<file path="src/rtl/sort_pkg.sv">
// Shared types and helpers for the streaming key sorter.
package sort_pkg;

  typedef enum logic [1:0] {
    LOAD  = 2'd0,
    SORT  = 2'd1,
    DRAIN = 2'd2
  } state_t;

  // Counters must be able to hold DEPTH itself.
  function automatic int cnt_width(input int depth);
    return $clog2(depth + 1);
  endfunction

endpackage

</file>
<file path="src/rtl/sort_cmp_swap.sv">
// Compare-exchange cell: orders two words by key ascending.
// Optional tie-break on the upper field under SORT_TIEBREAK_EN.
module sort_cmp_swap #(
  parameter int DATA_W = 8,
  parameter int KEY_W  = 4
) (
  input  logic [DATA_W-1:0] a,
  input  logic [DATA_W-1:0] b,
  output logic [DATA_W-1:0] lo,
  output logic [DATA_W-1:0] hi
);

  logic key_gt;
  logic tie_swap;
  logic swap;

  assign key_gt = a[KEY_W-1:0] > b[KEY_W-1:0];

`ifdef SORT_TIEBREAK_EN
  if (KEY_W < DATA_W) begin : g_tie
    // Equal keys: larger upper field goes to the lower index.
    assign tie_swap = (a[KEY_W-1:0] == b[KEY_W-1:0]) &&
                      (a[DATA_W-1:KEY_W] < b[DATA_W-1:KEY_W]);
  end else begin : g_notie
    assign tie_swap = 1'b0;
  end
`else
  assign tie_swap = 1'b0;
`endif

  assign swap = key_gt || tie_swap;
  assign lo   = swap ? b : a;
  assign hi   = swap ? a : b;

endmodule

</file>
<file path="src/rtl/stream_key_sorter.sv">
// Frame sorter: LOAD DEPTH words, odd-even transposition SORT, DRAIN in order.
// Build option: define SORT_TIEBREAK_EN to break key ties by upper field, descending.
module stream_key_sorter
  import sort_pkg::*;
#(
  parameter int DATA_W = 8,
  parameter int KEY_W  = 4,
  parameter int DEPTH  = 8
) (
  input  logic              clk,
  input  logic              rst,
  input  logic              abort,
  input  logic              in_valid,
  output logic              in_ready,
  input  logic [DATA_W-1:0] in_data,
  output logic              out_valid,
  input  logic              out_ready,
  output logic [DATA_W-1:0] out_data,
  output logic              out_last,
  output logic              busy
);

  localparam int CW   = cnt_width(DEPTH);
  localparam int AW   = $clog2(DEPTH);
  localparam int HALF = DEPTH / 2;

  state_t                       state, state_nxt;
  logic [CW-1:0]                cnt, phase;
  logic [DEPTH-1:0][DATA_W-1:0] mem, srt;
  logic [HALF-1:0][DATA_W-1:0]  ca, cb, lo, hi;
  logic                         odd, acc_in, acc_out, cnt_last, phase_last;

  assign odd        = phase[0];
  assign acc_in     = in_valid && (state == LOAD);
  assign acc_out    = out_ready && (state == DRAIN);
  assign cnt_last   = cnt == CW'(DEPTH - 1);
  assign phase_last = phase == CW'(DEPTH - 1);

  always_ff @(posedge clk or posedge rst) begin
    if (rst) state <= LOAD;
    else     state <= state_nxt;
  end

  always_comb begin
    state_nxt = state;
    unique case (state)
      LOAD:    if (acc_in && cnt_last)  state_nxt = SORT;
      SORT:    if (phase_last)          state_nxt = DRAIN;
      DRAIN:   if (acc_out && cnt_last) state_nxt = LOAD;
      default:                          state_nxt = LOAD;
    endcase
    if (abort) state_nxt = LOAD;
  end

  // cnt serves as write pointer in LOAD and read pointer in DRAIN.
  always_ff @(posedge clk or posedge rst) begin
    if (rst) begin
      cnt   <= '0;
      phase <= '0;
    end else if (abort) begin
      cnt   <= '0;
      phase <= '0;
    end else begin
      if (acc_in || acc_out) cnt <= cnt_last ? '0 : cnt + CW'(1);
      if (state == SORT)     phase <= phase_last ? '0 : phase + CW'(1);
    end
  end

  always_ff @(posedge clk or posedge rst) begin
    if (rst) begin
      mem <= '0;
    end else if (!abort) begin
      if (acc_in)              mem[cnt[AW-1:0]] <= in_data;
      else if (state == SORT)  mem <= srt;
    end
  end

  // Odd phases shift each cell up by one index; the top cell idles.
  for (genvar i = 0; i < HALF; i++) begin : g_cs
    assign ca[i] = odd ? mem[2*i+1] : mem[2*i];
    if (i < HALF - 1) begin : g_mid
      assign cb[i] = odd ? mem[2*i+2] : mem[2*i+1];
    end else begin : g_top
      assign cb[i] = mem[2*i+1];
    end
    sort_cmp_swap #(.DATA_W(DATA_W), .KEY_W(KEY_W)) u_cs (
      .a  (ca[i]),
      .b  (cb[i]),
      .lo (lo[i]),
      .hi (hi[i])
    );
  end

  for (genvar j = 0; j < DEPTH; j++) begin : g_wb
    if (j == 0) begin : g_first
      assign srt[j] = odd ? mem[j] : lo[0];
    end else if (j == DEPTH - 1) begin : g_last
      assign srt[j] = odd ? mem[j] : hi[HALF-1];
    end else if (j % 2 == 1) begin : g_oddj
      assign srt[j] = odd ? lo[(j-1)/2] : hi[(j-1)/2];
    end else begin : g_evenj
      assign srt[j] = odd ? hi[(j-2)/2] : lo[j/2];
    end
  end

  assign in_ready  = state == LOAD;
  assign out_valid = state == DRAIN;
  assign busy      = state != LOAD;
  assign out_data  = out_valid ? mem[cnt[AW-1:0]] : '0;
  assign out_last  = out_valid && cnt_last;

endmodule

</file>
<file path="config.mk">
export PLATFORM = asap7
export DESIGN_NAME = stream_key_sorter
export DESIGN_NICKNAME = d
export VERILOG_FILES = /design/src/rtl/sort_pkg.sv /design/src/rtl/sort_cmp_swap.sv /design/src/rtl/stream_key_sorter.sv
export SDC_FILE = /design/constraint.sdc
export NUM_CORES = 1
export LEC_CHECK = 0
export BUFFER_PORTS_ARGS = -buffer_cell BUFx2_ASAP7_75t_R
export CAP_MARGIN = 5
export CORE_ASPECT_RATIO = 0.8
export CORE_MARGIN = 1
export CORE_UTILIZATION = 45
export CORNER = TC
export DETAILED_ROUTE_END_ITERATION = 12
export GPL_TIMING_DRIVEN = 0
export SETUP_SLACK_MARGIN = 2.0
export SYNTH_ARGS = -nofsm -noshare
export SYNTH_HDL_FRONTEND = slang
export SYNTH_SLANG_ARGS = --single-unit
export TNS_END_PERCENT = 100
</file>
<file path="constraint.sdc">
# times in ps, capacitances in fF
create_clock -name clk -period 700 [get_ports clk]
set_input_delay 35 -clock clk [delete_from_list [all_inputs] [get_ports clk]]
set_output_delay 35 -clock clk [all_outputs]
set_load 1 [all_outputs]
</file>
# Yosys cells after proc, flatten, opt, wreduce, memory -nomap -nowiden
# Index checks and enable logic that the tools add are counted.
# Widths: inputs -> output; s select.
[op_classes] n_lt_le_gt_ge=6 n_reduce_logical=17 mux=42 eq_ne=8 add_sub_neg=2 bitwise_logic=1
[ops] cell="$mux 8" n=26
[ops] cell="$mux 64" n=2
[ops] cell="$bwmux 64" n=1
[ops] cell="$bmux 8 s3" n=1
[ops] cell="$demux 8 s3" n=1
[ops] cell="$mux 4" n=6
[ops] cell="$gt 4x4->1" n=4
[ops] cell="$reduce_bool 2->1" n=5
[ops] cell="$add 4x1->4 const B" n=2
[ops] cell="$eq 4x3->1 const B" n=2
[ops] cell="$mux 2" n=4
[ops] cell="$logic_and 1x1->1" n=6
[ops] cell="$ne 3x2->1 const B" n=2
[ops] cell="$pmux 2 s3" n=1
[ops] cell="$reduce_and 3->1" n=2
[ops] cell="$lt 3x4->1 const B" n=1
[ops] cell="$reduce_and 4->1" n=1
[ops] cell="$ge 3x1->1 const B" n=1
[ops] cell="$ne 3x3->1 const B" n=1
[ops] cell="$eq 2x1->1 const B" n=1
[ops] cell="$eq 2x2->1 const B" n=1
[ops] cell="$logic_not 2->1" n=1
[ops] cell="$ne 2x1->1 const B" n=1
[ops] cell="$reduce_and 2->1" n=1
[ops] cell="2 further kinds" n=2
[totals] wordCells=87 out_inout_bits=12 register_bits=74 inputBits=13

# Longest topological paths before layout
# Gate-level depths: netlist of run 1.
[logic_depth] word_depth=6 depth_mapped=9 depth_no_buf=8

# By module
# Synthesis of run 1 repeated with hierarchy kept, for this count alone.
[unflattened] hier_cells=1094 hier_area_um2=128.114
[modules_own_cells] module="stream_key_sorter" n_inst=1 area_each_um2=90.498 cells_each=706 seq_area_each_um2=28.052
[modules_own_cells] module="sort_cmp_swap" n_inst=4 area_each_um2=9.404 cells_each=97 seq_area_each_um2=0.000

# Least setup slack after synthesis of run 1
# Ideal clock, no wire load.
[synth_timing] path_type="register -> register" start="register phase[0]" end="register mem[4] (netlist bit)" arrival_ps=325.6 slack_ps=346.8 n_path_buf=2 stages_incl_launch_ff=10 required_time_ps=672.3 period_less_slack_ps=353.2 setup_ps=27.7 path_cell_list="DFFASRHQNx1 -> BUFx6f -> AND2x2 -> AO21x1 -> AO221x1 -> AO21x2 -> BUFx3 -> AO221x1 -> AO21x1 -> AOI22x1"
[synth_between] elab_chain_cells=6 word_cells_on_any_way=9 classes_between="order compare: 1; eq/ne: 1; mux: 6; reduce/logical: 1"
[synth_lines] element="from (decl)" line="stream_key_sorter.sv:28" source="logic [CW-1:0] cnt, phase;"
[synth_lines] element="from (signal assigned)" line="stream_key_sorter.sv:65" source="if (state == SORT) phase <= phase_last ? '0 : phase + CW'(1);"
[synth_lines] element="$mux 8 (on tied branches)" line="stream_key_sorter.sv:80, stream_key_sorter.sv:82"
[synth_lines] element="$gt 4x4->1" line="sort_cmp_swap.sv:17" source="assign key_gt = a[KEY_W-1:0] > b[KEY_W-1:0];"
[synth_lines] element="$mux 8" line="sort_cmp_swap.sv:32" source="assign lo = swap ? b : a;"
[synth_lines] element="$mux 8" line="stream_key_sorter.sv:96" source="assign srt[j] = odd ? mem[j] : lo[0];"
[synth_lines] element="$mux 64" line="stream_key_sorter.sv:74" source="else if (state == SORT) mem <= srt;"
[synth_lines] element="$mux 64" line="stream_key_sorter.sv:73" source="if (acc_in) mem[cnt[AW-1:0]] <= in_data;"
[synth_lines] element="to (signal, indexed assignment)" line="stream_key_sorter.sv:73"
[synth_lines] element="to (signal assigned)" line="stream_key_sorter.sv:74"
[synth_lines] element="to (decl)" line="stream_key_sorter.sv:29" source="logic [DEPTH-1:0][DATA_W-1:0] mem, srt;"
# Several ways; a longest one is shown, not always the timed one. The select of a mux whose other input is x is not followed.
# A chain may end at the register's enable or synchronous reset.

# Final worst setup path of run 1
[layout_timing] start="register phase[0]" end="register mem[16] (netlist bit)"
[layout_between] elab_chain_cells=6 word_cells_on_any_way=11 classes_between="order compare: 2; mux: 9"
[layout_lines] element="$mux 8 (on tied branches)" line="stream_key_sorter.sv:80, stream_key_sorter.sv:82"
[layout_lines] element="$gt 4x4->1" line="sort_cmp_swap.sv:17"
[layout_lines] element="$mux 8 (on tied branches)" line="sort_cmp_swap.sv:32, sort_cmp_swap.sv:33"
[layout_lines] element="$mux 8 *" line="stream_key_sorter.sv:102" source="assign srt[j] = odd ? hi[(j-2)/2] : lo[j/2];"
[layout_lines] element="$mux 64 *" line="stream_key_sorter.sv:74"
[layout_lines] element="$mux 64 *" line="stream_key_sorter.sv:73"
# Every way passes the cells marked *; elsewhere a longest branch is shown, timed or not. The select of a mux whose other input is x is not followed.

==> impl_metrics.ini, run 1 <==
[run_status]
status = completed

[synth]
avgSynthCellArea_sq_um = 0.1174
syn_area_sq_um = 99.95
yosys_warnings = 1
yosysUniqueCellTypes = 36
synth_most_common_cell = AO21x1
synthArstFlopShare_pct = 100.0
ys_seq_area_share_pct = 28.07
ys.flop_type = DFFASRHQNx1
yosys.area.top_type = DFFASRHQNx1
synth_cells = 851
synth_area_leaders = DFFASRHQNx1, AO21x1, NAND2x1, OA211x2, BUFx2
synth_common_cells = AO21x1, NAND2x1, DFFASRHQNx1, OA211x2, INVx1
synth_top_area_share_pct = 28.07
yosys_register_bits = 74

[drt]
wl_per_cell_um = 2.854
routed_via_density = 8.353
drc = 0
vias = 8904
ant_nets = 0
wl_um = 3042
dr.pass1.iters = 4
drt-initial-drc-count = 264

[final_layout]
fin_area_sq_um = 110.2
syn2layout_area_growth_pct = 10.30
drive_gt1_share_pct = 29.96
nets = 977
num_antenna_cells = 0

[timing]
tns_ps = 0
period_needed_ps = 412.1
final_hold_viol_count = 0
clock.fmax_ghz = 2.427
rsz0062_at_grt = false
period_share_pct = 58.87
drv_slew = 0
maxSlewHeadroom_pct = 60.61
fin_skew_ps = 5.247
finalSetupViolCount = 0
tightestPinTransition_ps = 126.0

[die]
rows = 49
die-height_um = 15.33
fp.dieArea_sq_um = 286.1
core_area_sq_um = 220.0
start_util_pct = 45.42
die_w_um = 18.66
ios = 25

[clock_tree]
clkSinkCount = 74
htreeDepth = 3
holdBufCountCts = 4
postCtsSetupBuffers = 0
root_buffer = BUFx4
clk_latency_ps = 67
cts.repair.resized = 0
cts_buffer_depth = 2
clk_pin_slew_worst_paths_ps = 27
cts_tree = built
numCtsBuffers = 9

[worst_setup_path]
rr_worst_depth = 9
crit_fanout = 10
crit_path_start_kind = flop
worst-path-buf-inv = 3
worstPathArrival_ps = 461
rr_endpoint = mem[16]
crit_slowest_cell = DFFASRHQNx1
cp-end-kind = flop
slowest_delay_ps = 93
crit_required_ps = 749
rr_startpoint = phase[0]
crit_chain = INVx3 > BUFx6f > OR3x1 > OA211x2 > AOI22x1 > BUFx6f > OA211x2 > AO31x2 > AO21x2
r2r_slack_ps = 288
critPathKind = flop to flop
crit_family = compound AO/OA/AOI/OAI gates

[power]
power_density_nw_per_um2 = 4465
leakagePower_nw = 85.64
irDropWorstVdd_v = 0.002342

[grt]
grt_overflow = 0
grt.total_usage_pct = 12.90
grt_pass1_wl_um = 4460
grt_max_degree = 39
grt_pass1_vias = 7606

[hold_path]
holdPathEnd = state[0]
hold_path.class = input pin to flop
hp-start = in_valid
hold_depth = 3

[place]
io_buffer_count = 24
hpwl_um = 2261
place_area_sq_um = 108.2
place.gp.congestion = 0.6044

[flow_run]
cap_viol_max_count = 0
sequential cells by signal, summed over array words and instances (netlist names):
signal,count
state,2
mem,56
phase,4
cnt,4
cb,8
through the flow:
| stage | setup WS [ps] | power, W | instances | util, % | hold WS (ps) |
|---|---|---|---|---|---|
| after global routing | 280.9 | 0.0005083 | 1066 | 50.10 | 4.341 |
| after CTS | 295.9 | 0.0004897 | 1066 | 50.10 | 4.780 |
| after global placement | 302.4 | 0.0004004 | 1046 | 48.97 | 58.64 |
| after detailed placement | 302.6 | 0.0004013 | 1047 | 49.18 | 58.27 |
| final | 287.9 | 0.0004922 | 1066 | 50.10 | 5.655 |
| after floorplan | 346.8 | 0.0003668 | 924 | - | 30.50 |
placed cells by master, fill, tap and decap left out, types with 2 or more instances in the layout:
cell type	n
AO21x1	124
NAND2x1	123
BUFx2	88
OA211x2	74
DFFASRHQNx1	74
TIEHIx1	74
INVx1	61
OR3x1	48
NOR2x1	41
AND2x2	38
OA21x2	36
AND3x1	32
OAI21x1	25
AO221x1	17
AO32x1	15
AOI22x1	12
OR2x2	11
BUFx3	10
AND4x1	10
BUFx4	9
AOI21x1	6
NAND3x1	5
AO22x1	5
BUFx6f	4
OR4x1	3
INVx4	3
INVx3	2
AO31x2	2
AO21x2	2
OA33x2	2
BUFx8	2
worst max path at each step:
stage	from	end	slack, ps	cells past startpoint
detailed placement	phase[0]	mem[16]	303	9
global route	phase[0]	mem[16]	281	9
global placement	phase[0]	mem[16]	302	9
finish	phase[0]	mem[16]	288	9
floorplan	phase[0]	mem[4]	347	9
CTS	phase[0]	mem[16]	296	9
area by class of cell:
type | instances | area (sq um)
clock inverter | 3 | 0.2624
tie | 74 | 3.237
multi-input combinational | 638 | 63.18
inverter | 64 | 2.872
tap | 98 | 2.858
timing repair buffer | 29 | 2.479
fill | 1312 | 109.8
sequential | 74 | 28.05
clock buffer | 12 | 1.473
buffer | 74 | 5.832
where the power goes:
part           leakage, nW  internal (W)   total, W  switching [W]
clock                 2.17     0.0000406  0.0000892      0.0000486
sequential            12.7      0.000125   0.000153      0.0000286
combinational         70.7      0.000118   0.000250       0.000132
total                 85.6      0.000283   0.000492       0.000209
layer usage:
| metal | up-vias | track usage, % | wire, um |
|---|---|---|---|
| M6 | 0 | 0 | 0 |
| M2 | 4948 | 33.65 | 1216 |
| M4 | 29 | 4.650 | 452 |
| M5 | 2 | 1.723 | 32 |
| M7 | - | 0 | 0 |
| M1 | 3178 | - | - |
| M3 | 747 | 23.24 | 1339 |
tightest hold or removal path: stages:
cell	delay (ps)
BUFx2	20
AND4x1	18
AO21x1	17
cell families (layout without fill, tap and decap cells):
kind of cell / count (synthesis) / after routing / synth area share, %
fa+ha+maj: 1 / 1 / 0.1313
xor+xnor: 1 / 1 / 0.1605
other cells: 1 / 74 / 0.04376
simple gates: 312 / 312 / 27.89
buf+inv: 138 / 182 / 8.680
compound gates: 324 / 324 / 35.03
flops: 74 / 74 / 28.07
No activity file was read; power rests on OpenSTA's default activity.
==> inputs of run 2 (changes only) <==
--- a/config.mk
+++ b/config.mk
@@ -13,6 +13,7 @@
 export CORNER = TC
 export DETAILED_ROUTE_END_ITERATION = 12
 export GPL_TIMING_DRIVEN = 0
+export PLACE_DENSITY = 0.65
 export SETUP_SLACK_MARGIN = 2.0
 export SYNTH_ARGS = -nofsm -noshare
 export SYNTH_HDL_FRONTEND = slang
==> constraint.sdc (replaced) <==
# times in ps, capacitances in fF
create_clock -name clk -period 330 [get_ports clk]
set_input_delay 16.5 -clock clk [delete_from_list [all_inputs] [get_ports clk]]
set_output_delay 16.5 -clock clk [all_outputs]
set_load 1 [all_outputs]
==> run 2 against run 1 <==
  * The flow now finishes with violations (setup timing)
  * Clock skew decreased by 0.56 ps
  * Non-clock buffer count increased by 49
  * Clock-buffer cell count decreased by 2
  * Design area increased by 8.2%
  * Sequential share of layout area decreased by 1.9 points
  * Combinational power increased to 2.6 times the previous value
  * Die area unchanged
  * Register-to-register slack got worse by 320 ps
  * Routed wire length increased by 2.1%
  * Sequential power increased by 110%
  * First-iteration DRC count increased by 28%
  * Fmax increased by 14%
==> impl_metrics.ini, run 2 (same netlist as run 1, synthesis figures left out) <==
[worst_setup_path]
crit_slowest_cell = DFFASRHQNx1
rr_worst_depth = 9
crit_path_start_kind = flop
worst-path-buf-inv = 3
crit_family = compound AO/OA/AOI/OAI gates
critPathKind = flop to flop
rr_startpoint = phase[0]
worstPathArrival_ps = 424
crit_required_ps = 393
crit_fanout = 8
cp-end-kind = flop
crit_chain = BUFx6f > BUFx12f > OR3x1 > OA211x2 > AO32x2 > BUFx6f > OR3x1 > OA211x2 > AO21x1
critical_path_cell_count = 9
slowest_delay_ps = 63
critPathLaunch = phase[0]

[run_status]
status = finished with violations
violations = setup timing

[hold_path]
hold_path.class = input pin to flop
hp-start = in_data[4]
hold_depth = 4

[clock_tree]
clk_latency_ps = 68
htreeDepth = 3
cts_buffer_depth = 2
clk_pin_slew_worst_paths_ps = 29
numCtsBuffers = 9
cts_tree = built
clkSinkCount = 74
root_buffer = BUFx4

[place]
dp_cells = 1048
io_buffer_count = 24
hpwl_um = 2193
place.gp.congestion = 0.6077

[timing]
maxSlewHeadroom_pct = 59.40
setup_slack_ps = -31.51
period_needed_ps = 361.5
finalSetupViolCount = 57
rsz0062_at_grt = true
period_share_pct = 109.5
final_hold_viol_count = 0
drv_slew = 0
holdWs_ps = 3.058
tightestPinTransition_ps = 129.9
clock.fmax_ghz = 2.766
fin_skew_ps = 4.689

[drt]
routed_via_density = 8.407
drt-initial-drc-count = 339
vias = 9382
wl_m4_um = 526
wl_per_cell_um = 2.782
drc = 0
wl_um = 3105
dr.pass1.iters = 6
wl_m2_um = 1170
m3WireLength_um = 1368
ant_nets = 0

[final_layout]
top_register = mem
syn2layout_area_growth_pct = 19.31
largest_reg_flops = 56
nFillCells = 1223
nets = 1026
multiInputGateArea_sq_um = 63.63
stdcell_count = 1116
fin_util_pct = 54.19
final_common_cell = AO21x1
drive_gt1_share_pct = 33.89
final_cell_mix = AO21x1, NAND2x1, OA211x2, DFFASRHQNx1, TIEHIx1
seq_area_sq_um = 28.05
num_antenna_cells = 0

[grt]
grt_pass1_wl_um = 4469
grt_max_degree = 27
grt_pass1_vias = 7862
grt.total_usage_pct = 12.88
grt_overflow = 0

[die]
ios = 25
die_w_um = 18.66
rows = 49
die-height_um = 15.33
fp.dieArea_sq_um = 286.1
start_util_pct = 45.42
core_area_sq_um = 220.0

[power]
leakagePower_nw = 104.3
power_density_nw_per_um2 = 9564
irDropWorstVdd_v = 0.005791

[flow_run]
cap_viol_max_count = 0
-- run 2: timing repair --
item	CTS	global route
gates resized for setup	83	35
endpoints found under the setup margin	74	68
endpoints found under the hold margin	31	0
hold buffers	10	0
pin swaps	36	25
setup buffers	22	6
gates cloned	10	4
-- run 2: final cells by class --
class	instances	area share [%]
multi-input cells	638	53.36
flip-flops and latches	74	23.52
plain buffers	74	7.128
repair buffers	78	7.116
tie cells	74	2.714
inverters	64	2.433
well taps	98	2.396
clock buffers	10	0.9170
clock inverters	6	0.4157
-- run 2: worst paths after layout --
check / slack [ps] / endpoint
max: -32 / mem[39]
max reg2reg: -32 / mem[39]
min: 3 / mem[4]
min reg2reg: 66 / mem[4]
min in group asynchronous: 5 / mem[45]
max in group asynchronous: 234 / phase[2]
-- run 2: per-stage QoR --
stage | setup TNS, ps | setup slack, ps | total power [W] | instance area [sq um]
after CTS | -648.5 | -19.76 | 0.001115 | 116.8
after detailed placement | -2633 | -64.95 | 0.0008608 | 108.8
after floorplan | -298.4 | -18.97 | 0.0007883 | 103.6
after global routing | -1272 | -33.45 | 0.001171 | 119.3
final | -1022 | -31.51 | 0.001141 | 119.3
after global placement | -2657 | -64.27 | 0.0008557 | 108.2
-- run 2: power breakdown --
part	internal [W]	total [W]	switching, W
sequential	0.000264	0.000324	0.0000604
combinational	0.000331	0.000639	0.000308
clock	0.0000677	0.000177	0.000109
total	0.000663	0.00114	0.000478
-- run 2: worst register-to-register path, stage delays in order (launching register included) --
cell,delay [ps]
DFFASRHQNx1,63
BUFx6f,28
BUFx12f,31
OR3x1,30
OA211x2,37
AO32x2,53
BUFx6f,32
OR3x1,29
OA211x2,35
AO21x1,21
-- run 2: per-layer routing --
| layer | vias to the layer above | share of wire, % | GRT usage (%) |
|---|---|---|---|
| M2 | 5151 | 38 | 33.03 |
| M1 | 3277 | - | - |
| M7 | - | 0 | 0 |
| M4 | 64 | 17 | 4.636 |
| M5 | 0 | 1.3 | 1.752 |
| M3 | 890 | 44 | 23.65 |
| M6 | 0 | 0 | 0 |
==> inputs of run 3 (changes only) <==
--- a/config.mk
+++ b/config.mk
@@ -15,6 +15,7 @@
 export GPL_TIMING_DRIVEN = 0
 export PLACE_DENSITY = 0.65
 export SETUP_SLACK_MARGIN = 2.0
+export SKIP_LAST_GASP = 1
 export SYNTH_ARGS = -nofsm -noshare
 export SYNTH_HDL_FRONTEND = slang
 export SYNTH_SLANG_ARGS = --single-unit
==> run 3 against run 2 <==
  * The run still ends with setup timing unresolved
  * First-iteration DRC count decreased by 0.59%
  * Clock skew increased by 0.20 ps
  * Fmax about the same
  * Die area unchanged
  * Sequential power about the same
  * Power decreased by 0.51%
  * Sequential cell count unchanged
  * Critical path type unchanged
  * Critical endpoint unchanged
==> impl_metrics.ini, run 3 (same netlist as run 1, synthesis figures left out) <==
[run_status]
status = finished with violations
violations = setup timing

[worst_setup_path]
rr_worst_depth = 8
crit_slowest_cell = DFFASRHQNx1
crit_required_ps = 393
crit_family = compound AO/OA/AOI/OAI gates
crit_fanout = 7
worst-path-buf-inv = 2
crit_chain = INVx1 > OR3x1 > OA211x2 > AO32x2 > BUFx6f > OR3x1 > OA211x2 > AO21x1
critPathLaunch = mem[35]
slowest_delay_ps = 88
rr_startpoint = mem[35]
worstPathArrival_ps = 424
crit_path_start_kind = flop
critPathKind = flop to flop
rr_endpoint = mem[39]
cp-end-kind = flop
r2r_slack_ps = -31

[drt]
wl_per_cell_um = 2.778
drc = 0
drt-initial-drc-count = 337
dr.pass1.iters = 4
ant_nets = 0
routed_via_density = 8.378
vias = 9342
wl_um = 3097

[die]
core_area_sq_um = 220.0
fp.dieArea_sq_um = 286.1
ios = 25
start_util_pct = 45.42
rows = 49
die_w_um = 18.66
die-height_um = 15.33

[timing]
drv_slew = 0
rsz0062_at_grt = true
setup_slack_ps = -31.36
maxSlewHeadroom_pct = 59.23
final_hold_viol_count = 0
tightestPinTransition_ps = 130.5
finalSetupViolCount = 56
fin_skew_ps = 4.887
clock.fmax_ghz = 2.767
period_share_pct = 109.5
period_needed_ps = 361.4

[place]
dp_cells = 1048
place_area_sq_um = 108.8
hpwl_um = 2193
place.gp.congestion = 0.6077
io_buffer_count = 24

[clock_tree]
root_buffer = BUFx4
cts_tree = built
clkSinkCount = 74
numCtsBuffers = 9
htreeDepth = 3
cts_buffer_depth = 2
clk_latency_ps = 68
clk_pin_slew_worst_paths_ps = 29

[hold_path]
hold_path.class = input pin to flop
hp-start = in_data[7]
hold_depth = 4
holdPathEnd = mem[7]

[power]
irDropWorstVdd_v = 0.005793
power_density_nw_per_um2 = 9547
leakagePower_nw = 103.2

[final_layout]
fin_area_sq_um = 118.9
stdcell_count = 1115
nets = 1025
final_common_cell = AO21x1
final_cell_mix = AO21x1, NAND2x1, OA211x2, DFFASRHQNx1, TIEHIx1
largest_reg_flops = 56
top_register = mem
num_antenna_cells = 0
nFillCells = 1229
syn2layout_area_growth_pct = 18.92
drive_gt1_share_pct = 33.92

[grt]
grt_pass1_vias = 7866
grt.total_usage_pct = 12.88
grt_pass1_wl_um = 4468
grt_max_degree = 27
grt_overflow = 0

[flow_run]
cap_viol_max_count = 0
## run 3: final cells by class
class	count	area, sq um	share of cell area [%]
Multi-Input combinational cell	638	63.69	53.58
Sequential cell	74	28.05	23.60
Buffer	74	8.515	7.164
Timing Repair Buffer	77	8.019	6.747
Tie cell	74	3.237	2.723
Inverter	64	2.901	2.441
Tap cell	98	2.858	2.404
Clock buffer	10	1.094	0.9200
Clock inverter	6	0.4957	0.4171
## run 3: worst reg2reg max path, stage delays in order (launching register included)
cell	delay, ps
DFFASRHQNx1	88
INVx1	27
OR3x1	37
OA211x2	39
AO32x2	51
BUFx6f	31
OR3x1	29
OA211x2	35
AO21x1	21
## run 3: metal layers
layer  GRT usage, %  routed length (um)  vias to the layer above
M7                0                   2                        -
M2            33.02                1181                     5118
M4            4.636                 502                       53
M1                -                   -                     3275
M6                0                   7                        2
M3            23.65                1365                      890
M5            1.752                  38                        4
## run 3: how the worst max path moves through the flow
stage          endpoint  slack [ps]  depth (start not counted)
2_1_floorplan   mem[16]         -19                          9
3_3_place_gp    mem[16]         -64                          9
3_5_place_dp    mem[16]         -65                          9
4_1_cts          mem[0]         -20                         10
5_1_grt         mem[24]         -33                         10
6_report        mem[39]         -31                          8
## run 3: power by group
part	internal, W	switching [W]	total (W)
logic	0.000327	0.000307	0.000634
registers	0.000264	0.0000604	0.000324
clock network	0.0000677	0.000109	0.000177
total	0.000658	0.000476	0.00113
## run 3: stage by stage
step	util, %	total power, W	hold slack [ps]	worst slack, ps	setup TNS, ps
2_1_floorplan	-	0.0007883	12.00	-18.97	-298.4
3_3_place_gp	49.16	0.0008557	39.80	-64.27	-2657
3_5_place_dp	49.46	0.0008608	40.24	-64.95	-2633
4_1_cts	53.06	0.001115	0.8265	-19.76	-719.2
5_1_grt	54.02	0.001165	0.3389	-33.37	-1326
6_report	54.02	0.001135	1.740	-31.36	-1055
## run 3: what timing repair did
item	CTS	global route
setup buffers	22	6
gates resized for setup	80	28
hold buffers	10	0
endpoints found under the setup margin	74	68
cloned	10	3
pin swaps	35	18
endpoints found under the hold margin	31	0
